## config.mk

```make
export PLATFORM = ihp-sg13g2
export DESIGN_NAME = ysyx_22040931_mem_arbiter
export DESIGN_NICKNAME = d
export VERILOG_FILES = /design/src/rtl/ysyx_22040931_mem_arbiter_pkg.sv /design/src/rtl/ysyx_22040931_wstrb_gen.sv /design/src/rtl/ysyx_22040931_mem_arbiter.sv
export SDC_FILE = /design/constraint.sdc
export NUM_CORES = 1
export LEC_CHECK = 0
export BUFFER_PORTS_ARGS = -buffer_cell sg13g2_buf_2
export CORE_ASPECT_RATIO = 0.6
export CORE_MARGIN = 17
export CORE_UTILIZATION = 45
export DETAILED_ROUTE_END_ITERATION = 6
export PLACE_DENSITY = 0.84
export SLEW_MARGIN = 10
export SYNTH_ARGS = -nofsm -noshare
export SYNTH_HDL_FRONTEND = slang
export SYNTH_SLANG_ARGS = --single-unit
export TNS_END_PERCENT = 100
```

## constraint.sdc

```tcl
create_clock -name clk -period 6 [get_ports clk]
set_input_delay 1.2 -clock clk [delete_from_list [all_inputs] [get_ports clk]]
set_output_delay 1.2 -clock clk [all_outputs]
set_load 0.01 [all_outputs]
```

## src/rtl/ysyx_22040931_mem_arbiter_pkg.sv

```systemverilog
// Shared constants for the memory-port arbiter: access size codes, FSM states, requester ids.
// Pure definitions; no timing or flow-control behaviour of its own.
package ysyx_22040931_mem_arbiter_pkg;

   localparam logic [1:0] SIZE_B = 2'b00;
   localparam logic [1:0] SIZE_H = 2'b01;
   localparam logic [1:0] SIZE_W = 2'b10;
   localparam logic [1:0] SIZE_D = 2'b11;

   typedef enum logic [1:0] {
      IDLE = 2'd0,
      REQ  = 2'd1,
      WAIT = 2'd2
   } state_t;

   typedef enum logic {
      OWN_IF = 1'b0,
      OWN_LS = 1'b1
   } owner_t;

   function automatic logic [7:0] size_mask(input logic [1:0] size);
      logic [7:0] m;
      case (size)
         SIZE_B:  m = 8'h01;
         SIZE_H:  m = 8'h03;
         SIZE_W:  m = 8'h0F;
         default: m = 8'hFF;
      endcase
      return m;
   endfunction

endpackage

```

## src/rtl/ysyx_22040931_wstrb_gen.sv

```systemverilog
// Byte-strobe and alignment check for one LS access; purely combinational, zero latency.
// No flow control: outputs follow size/addr/wr in the same cycle.
module ysyx_22040931_wstrb_gen
   import ysyx_22040931_mem_arbiter_pkg::*;
(
   input  logic [1:0] size,
   input  logic [2:0] addr,
   input  logic       wr,
   output logic [7:0] wstrb,
   output logic       misalign
);

   always_comb begin
      misalign = 1'b0;
      case (size)
         SIZE_H:  misalign = addr[0];
         SIZE_W:  misalign = |addr[1:0];
         SIZE_D:  misalign = |addr;
         default: misalign = 1'b0;
      endcase
   end

   assign wstrb = wr ? (size_mask(size) << addr) : 8'h00;

endmodule

```

## src/rtl/ysyx_22040931_mem_arbiter.sv

```systemverilog
// Round-robin IF/LS arbiter sequencing one memory transaction at a time (accept c0, request c1, earliest response c2).
// mem_req_ready low parks the latched request in REQ unchanged; requesters wait for ready; misaligned LS is rejected in one cycle.
module ysyx_22040931_mem_arbiter
   import ysyx_22040931_mem_arbiter_pkg::*;
#(
   parameter int ADDR_W = 64,
   parameter int DATA_W = 64
) (
   input  logic                  clk,
   input  logic                  rst,
   input  logic                  if_req_valid,
   input  logic [ADDR_W-1:0]     if_req_addr,
   output logic                  if_req_ready,
   output logic                  if_rsp_valid,
   output logic [DATA_W-1:0]     if_rsp_data,
   input  logic                  ls_req_valid,
   input  logic                  ls_req_wr,
   input  logic [1:0]            ls_req_size,
   input  logic [ADDR_W-1:0]     ls_req_addr,
   input  logic [DATA_W-1:0]     ls_req_wdata,
   output logic                  ls_req_ready,
   output logic                  ls_rsp_valid,
   output logic [DATA_W-1:0]     ls_rsp_data,
   output logic                  ls_misalign,
   output logic                  mem_req_valid,
   input  logic                  mem_req_ready,
   output logic                  mem_req_wr,
   output logic [ADDR_W-1:0]     mem_req_addr,
   output logic [DATA_W-1:0]     mem_req_wdata,
   output logic [DATA_W/8-1:0]   mem_req_wstrb,
   input  logic                  mem_rsp_valid,
   input  logic [DATA_W-1:0]     mem_rsp_data
);

   localparam int STRB_W = DATA_W / 8;

   typedef struct packed {
      owner_t              owner;
      logic                wr;
      logic [ADDR_W-1:0]   addr;
      logic [DATA_W-1:0]   wdata;
      logic [7:0]          wstrb;
   } req_t;

   state_t     state_q, state_d;
   owner_t     last_q, last_d;
   req_t       req_q, req_d;
   logic [7:0] ls_wstrb;
   logic       ls_bad;
   logic       ls_ok;
   logic       grant_if;
   logic       grant_ls;

   ysyx_22040931_wstrb_gen u_wstrb_gen (
      .size     (ls_req_size),
      .addr     (ls_req_addr[2:0]),
      .wr       (ls_req_wr),
      .wstrb    (ls_wstrb),
      .misalign (ls_bad)
   );

   always_comb begin
      state_d      = state_q;
      last_d       = last_q;
      req_d        = req_q;
      ls_ok        = 1'b0;
      grant_if     = 1'b0;
      grant_ls     = 1'b0;
      if_req_ready = 1'b0;
      ls_req_ready = 1'b0;
      ls_misalign  = 1'b0;
      if_rsp_valid = 1'b0;
      ls_rsp_valid = 1'b0;
      case (state_q)
         IDLE: begin
            // Gated by rst so every output reads 0 while reset is held.
            if (!rst) begin
               ls_ok = ls_req_valid & ~ls_bad;
               if (if_req_valid && ls_ok) begin
                  grant_ls = (last_q == OWN_IF);
                  grant_if = ~grant_ls;
               end else begin
                  grant_if = if_req_valid;
                  grant_ls = ls_ok;
               end
               ls_misalign  = ls_req_valid & ls_bad;
               if_req_ready = grant_if;
               ls_req_ready = grant_ls | ls_misalign;
               if (grant_if) begin
                  req_d.owner = OWN_IF;
                  req_d.wr    = 1'b0;
                  req_d.addr  = if_req_addr;
                  req_d.wdata = '0;
                  req_d.wstrb = 8'h00;
                  last_d      = OWN_IF;
                  state_d     = REQ;
               end else if (grant_ls) begin
                  req_d.owner = OWN_LS;
                  req_d.wr    = ls_req_wr;
                  req_d.addr  = ls_req_addr;
                  req_d.wdata = ls_req_wdata;
                  req_d.wstrb = ls_wstrb;
                  last_d      = OWN_LS;
                  state_d     = REQ;
               end
            end
         end
         REQ: begin
            if (mem_req_ready) state_d = WAIT;
         end
         WAIT: begin
            if (mem_rsp_valid) begin
               if_rsp_valid = (req_q.owner == OWN_IF);
               ls_rsp_valid = (req_q.owner == OWN_LS);
               state_d      = IDLE;
            end
         end
         default: state_d = IDLE;
      endcase
   end

   always_ff @(posedge clk or posedge rst) begin
      if (rst) begin
         state_q <= IDLE;
         last_q  <= OWN_IF;
         req_q   <= '0;
      end else begin
         state_q <= state_d;
         last_q  <= last_d;
         req_q   <= req_d;
      end
   end

   assign mem_req_valid = (state_q == REQ);
   assign mem_req_wr    = req_q.wr;
   assign mem_req_addr  = req_q.addr;
   assign mem_req_wdata = req_q.wdata;
   assign mem_req_wstrb = STRB_W'(req_q.wstrb);
   assign if_rsp_data   = if_rsp_valid ? mem_rsp_data : '0;
   assign ls_rsp_data   = ls_rsp_valid ? mem_rsp_data : '0;

endmodule

```

# == Yosys cells after proc, flatten, opt, wreduce, memory -nomap -nowiden ==
# Index checks and enable logic that the tools add are counted.
# totals
regBits,141
in_bits,265
out_inout_bits,271
elab_cells,63
# classes
eq_ne,9
n_shift,1
mux,31
bitwise,7
reduce_logical,8
# op_table
op,n
$mux W138,2
$mux W64,2
$pmux W8 S3,1
$mux W1,18
$mux W2,5
$mux W8,1
$shl A8 B3 Y8,1
$eq A2 B2 Y1 const B,3
$pmux W2 S3,1
$eq A2 B1 Y1 const B,2
$logic_not A2 Y1,2
$ne A2 B2 Y1 const B,2
$not A1 Y1,4
$reduce_and A4 Y1,1
$ne A3 B3 Y1 const B,1
$pmux W1 S3,1
$reduce_and A3 Y1,1
$reduce_or A3 Y1,1
$and A1 B1 Y1,2
$ne A2 B1 Y1 const B,1
$reduce_bool A2 Y1,1
$reduce_or A2 Y1,1
$logic_and A1 B1 Y1,1
$or A1 B1 Y1,1

# == Longest topological paths before layout ==
# depth
word_depth,12
ltp_mapped,9
mapped_depth_nobuf,5

# == Hierarchy ==
# Synthesis repeated with hierarchy kept, for this count alone.
# hier_totals
hier_cells,723
hier_area_um2,13252.3
# modules_own_cells
mod,instances,cells_per_inst,area_per_inst_um2,seq_area_each_um2
ysyx_22040931_mem_arbiter,1,685,12826.0,6858.4
ysyx_22040931_wstrb_gen,1,38,426.4,0.0

# == Worst setup path before layout ==
# OpenSTA, ideal clock, no wires.
# synth_path
path_type,input to output
start,input ls_req_addr[2]
end,output if_req_ready
t_arrival_ns,1.963
required_time_ns,4.800
path_slack_ns,2.837
path_stages,8
n_path_buf,4
path_cell_list,buf_2 > nand2_1 > a21oi_2 > o21ai_1 > buf_4 > buf_16 > buf_16 > nor4_1
# synth_between
elab_chain_len,10
# synth_lines
element,line_no,text
"start, declared",ysyx_22040931_mem_arbiter.sv:19,"input logic [ADDR_W-1:0] ls_req_addr,"
$reduce_or A3 Y1,ysyx_22040931_wstrb_gen.sv:18,SIZE_D: misalign = |addr;
$pmux W1 S3,ysyx_22040931_wstrb_gen.sv:15,case (size)
$not A1 Y1,ysyx_22040931_mem_arbiter.sv:78,ls_ok = ls_req_valid & ~ls_bad;
$and A1 B1 Y1,ysyx_22040931_mem_arbiter.sv:78,
$logic_and A1 B1 Y1,ysyx_22040931_mem_arbiter.sv:79,if (if_req_valid && ls_ok) begin
$mux W1,ysyx_22040931_mem_arbiter.sv:79,
$mux W1,ysyx_22040931_mem_arbiter.sv:77,if (!rst) begin
$mux W1,ysyx_22040931_mem_arbiter.sv:74,case (state_q)
$mux W1 (2 in series),--,
"end, declared",ysyx_22040931_mem_arbiter.sv:13,"output logic if_req_ready,"
# Every way passes these cells. The select of a mux whose other input is x is not followed.

# == Final worst setup path ==
# layout_path
start,input mem_rsp_valid
end,output ls_rsp_data[45]
# layout_between
elab_chain_len,3
# layout_lines
element,line_no,text
"start, declared",ysyx_22040931_mem_arbiter.sv:31,"input logic mem_rsp_valid,"
$mux W1,ysyx_22040931_mem_arbiter.sv:112,if (mem_rsp_valid) begin
$mux W1,ysyx_22040931_mem_arbiter.sv:74,
$mux W64,ysyx_22040931_mem_arbiter.sv:140,assign ls_rsp_data = ls_rsp_valid ? mem_rsp_data : '0;
"end, declared",ysyx_22040931_mem_arbiter.sv:23,"output logic [DATA_W-1:0] ls_rsp_data,"
# Every way passes these cells.

==> results.md <==
* Synth warnings at 1
* Type of the worst setup path: in2out
* I/O pin cnt at between 500 and 600
* Power Total at 0.00404 W
* Unique masters post-synth at 27
* Max-fanout violation count at 1
* Max-slew violations at 0
* Initial DRC Count at roughly 330
* Max Buffers Root-to-Sink at 3
* Highest clock rate at ~0.27 GHz
* Switching part of the total at 23.7%
* Setup Buffers After CTS at 0
* Global Route Usage Sum at a little over an eighth
* Vias in the first global route at between 7000 and 8000
* Worst R2R Path Depth at 10
* Vias per cell at ~5.6
* Critical path's most frequent cell: buf_1
* Chip height at approximately 160 um
* PortBufs at 535
* Power Density at roughly 210 mW/mm^2
* Post-CTS Hold Buffers at 0
* Metal4 routed WL at between 1 and 1.5 mm
* Hold Vio Cnt, Final at 0
* Synth Flop Type: dfrbpq_1
* Footprint of the multi-input gates at 0.00485 sq mm
* Yosys top cell area share at 54.3%
* Max-cap violations at 0
* H-tree levels at 5
* ANT nets after route at 0
* Rows at 33
* Synthesized cell area at 0.0126 sq mm
* Status: finished with violations
* Clock Latency Late Sink at between 0.3 and 0.4 ns
* GRT overflow at 0
* Pint at about 0.0031 W
* Setup crit end kind: primary output
* Fin cells at about 1300
* Tapcells at 0
* Area leader, netlist: dfrbpq_1
* Crit-path max FO at 8
* Violated checks: max-fanout violations
* Layout area overhead at 51.4%
* Combinational fraction of design power at about a quarter
* Initial Utilization at between 40% and 50%
* Final Cycle Share at 60.8%
* CP required at around 4.8 ns
* Dominant cells by area after synthesis: dfrbpq_1, mux2_1, and2_1
* DIE AREA at between 0.04 and 0.05 sq mm
* Top post-synthesis cells by count: dfrbpq_1, and2_1, mux2_1
* Largest net degree at the start of global routing at 17
* Hold crit path type: reg2reg
* DRT Metal2 WL at ~22 mm
* CP max stage delay at 0.31 ns
* Cts bufs inserted at 49
* Share of cells above drive strength 1 at ~46%
* Routed WL at around 44 mm
* DR DRC count at 0
* Critical Path Start Type: input pin
* Initial antenna violation count at 0
* Worst slew pin tran at around 0.36 ns
* Net Switching at between 0.0009 and 0.001 W
* First-pass GRT wire length at between 60 and 70 mm
* Core Area at ~0.027 sq mm
* #FFs+latches synth at between 100 and 150
* Clock power frac at 28.2%
* Pleak at about 660 nW
* Unrepaired setup endpoints after global routing: false
* Via count of the routed design at about 7200
* Flop pwr share at 47.4%
* Routed WL per cell at 34.3 um
* Clock root cell: buf_8
* Worst hold path stage count at 2
* Post-layout net count at around 1500
* WL Metal3 at 20.4 mm
* Clk_skew at between 0.009 and 0.01 ns
* CTS tree: done
* Sequential cell area at 0.00686 sq mm
* RD Place Congestion at 0.631
* Crit path cell chain: buf_2 > inv_1 > nor3_1 > buf_1 > buf_1 > buf_1 > and2_1 > buf_2
* Util after Layout at 71.1%
* Total Negative Setup Slacks at 0 ns
* Sequential share of the synthesized area at 54.3%
* Critical Path AT at ~2.5 ns
* CTS sink count at 140
* Number of detailed-route iterations in the first pass at 4
* Max stage delay cell, worst path: nor3_1
* Filler cells at between 1000 and 1500
* Antenna diodes at 0
* # setup viols final at 0
* Worst slew margin at 85.5%
* Worst-path clk slew at about 0.030 ns
* HPWL after DPL at approximately 37 mm
* Peak VDD IR at 2050 uV
* Most numerous cell in the Yosys netlist: dfrbpq_1
* Post-synthesis cell count at 651
* Post-Syn Nets at 916
* Die width at between 200 and 300 um
* Mapped Avg Cell Area at 19.4 sq um
* Min Tclk post-route at ~3.6 ns
* Placed cell count at between 1000 and 1500
* Post-CTS Resized at 0
## registers in the layout (all words and copies together), names as in the netlist
| signal | cells |
|---|---|
| mem_req_wr | 1 |
| req_q | 1 |
| mem_req_wdata | 64 |
| mem_req_wstrb | 8 |
| mem_req_addr | 64 |
| state_q | 2 |
## per-stage QoR
step | cell area (sq um) | hold slack, ns | setup WS (ns)
2_1_floorplan | 12600 | 0.287 | 2.20
3_3_place_gp | 17600 | 0.274 | 2.47
3_5_place_dp | 17600 | 0.279 | 2.39
4_1_cts | 19100 | 0.286 | 2.39
5_1_grt | 19100 | 0.300 | 2.26
6_report | 19100 | 0.288 | 2.35
## layer usage
metal	global-route usage (%)	part of all wire (%)
Metal2	31.8	51
Metal3	22.4	46
Metal4	0.0754	2.4
Metal5	0.0678	0.15
## cells in the final DEF, fill, tap and decap left out, drive strengths merged
cell / Yosys / routed
a21o: 3 / 3
a21oi: 7 / 7
a22oi: 65 / 65
and2: 130 / 130
buf: 51 / 673
dfrbpq: 140 / 140
inv: 67 / 79
mux2: 128 / 128
nand2: 15 / 15
nand2b: 9 / 9
nand3: 2 / 2
nand3b: 1 / 1
nand4: 1 / 1
nor2: 4 / 4
nor2b: 1 / 1
nor3: 6 / 6
nor4: 1 / 1
o21ai: 17 / 17
or2: 2 / 2
or3: 1 / 1
## final timing paths
path	startpoint	endpoint	slack, ns
min in group asynchronous	rst	mem_req_wdata[2]$_DFFE_PP0P_	1.23
max in group asynchronous	rst	mem_req_addr[33]$_DFFE_PP0P_	3.78
max	mem_rsp_valid	ls_rsp_data[45]	2.35
max reg2reg	state_q[0]$_DFFE_PP0P_	mem_req_addr[40]$_DFFE_PP0P_	3.85
min	mem_req_wstrb[4]$_DFFE_PP0P_	mem_req_wstrb[4]$_DFFE_PP0P_	0.29
min reg2reg	mem_req_wstrb[4]$_DFFE_PP0P_	mem_req_wstrb[4]$_DFFE_PP0P_	0.29
## worst max-delay path: cells and delay by family
kind / cells / cell delay [ns]
buf+inv: 6 / 0.79
simple gates: 2 / 0.45
## power by group through the flow
stage	sequential (W)	clock (W)	combinational (W)
after floorplan	0.00198	0	0.000409
after global placement	0.00191	0	0.000964
after detailed placement	0.00191	0	0.000984
after CTS	0.00191	0.00115	0.000987
after global routing	0.00194	0.00120	0.00106
final	0.00191	0.00114	0.000986
## kinds of logic (layout without fill, tap and decap cells)
logic type / count (synthesis) / after routing / share of synthesized area [%]
compound gates: 92 / 92 / 7.69
flops: 140 / 140 / 54.3
mux: 128 / 128 / 18.4
buf+inv: 118 / 752 / 7.38
simple gates: 173 / 173 / 12.3
## layout make-up
| type | count | area share (%) |
|---|---|---|
| Sequential cell | 140 | 35.8 |
| Timing Repair Buffer | 624 | 28.7 |
| Multi-Input combinational cell | 393 | 25.4 |
| Clock buffer | 49 | 7.86 |
| Inverter | 67 | 1.90 |
| Clock inverter | 12 | 0.341 |
Note: power is estimated with default switching activity, not from simulation.
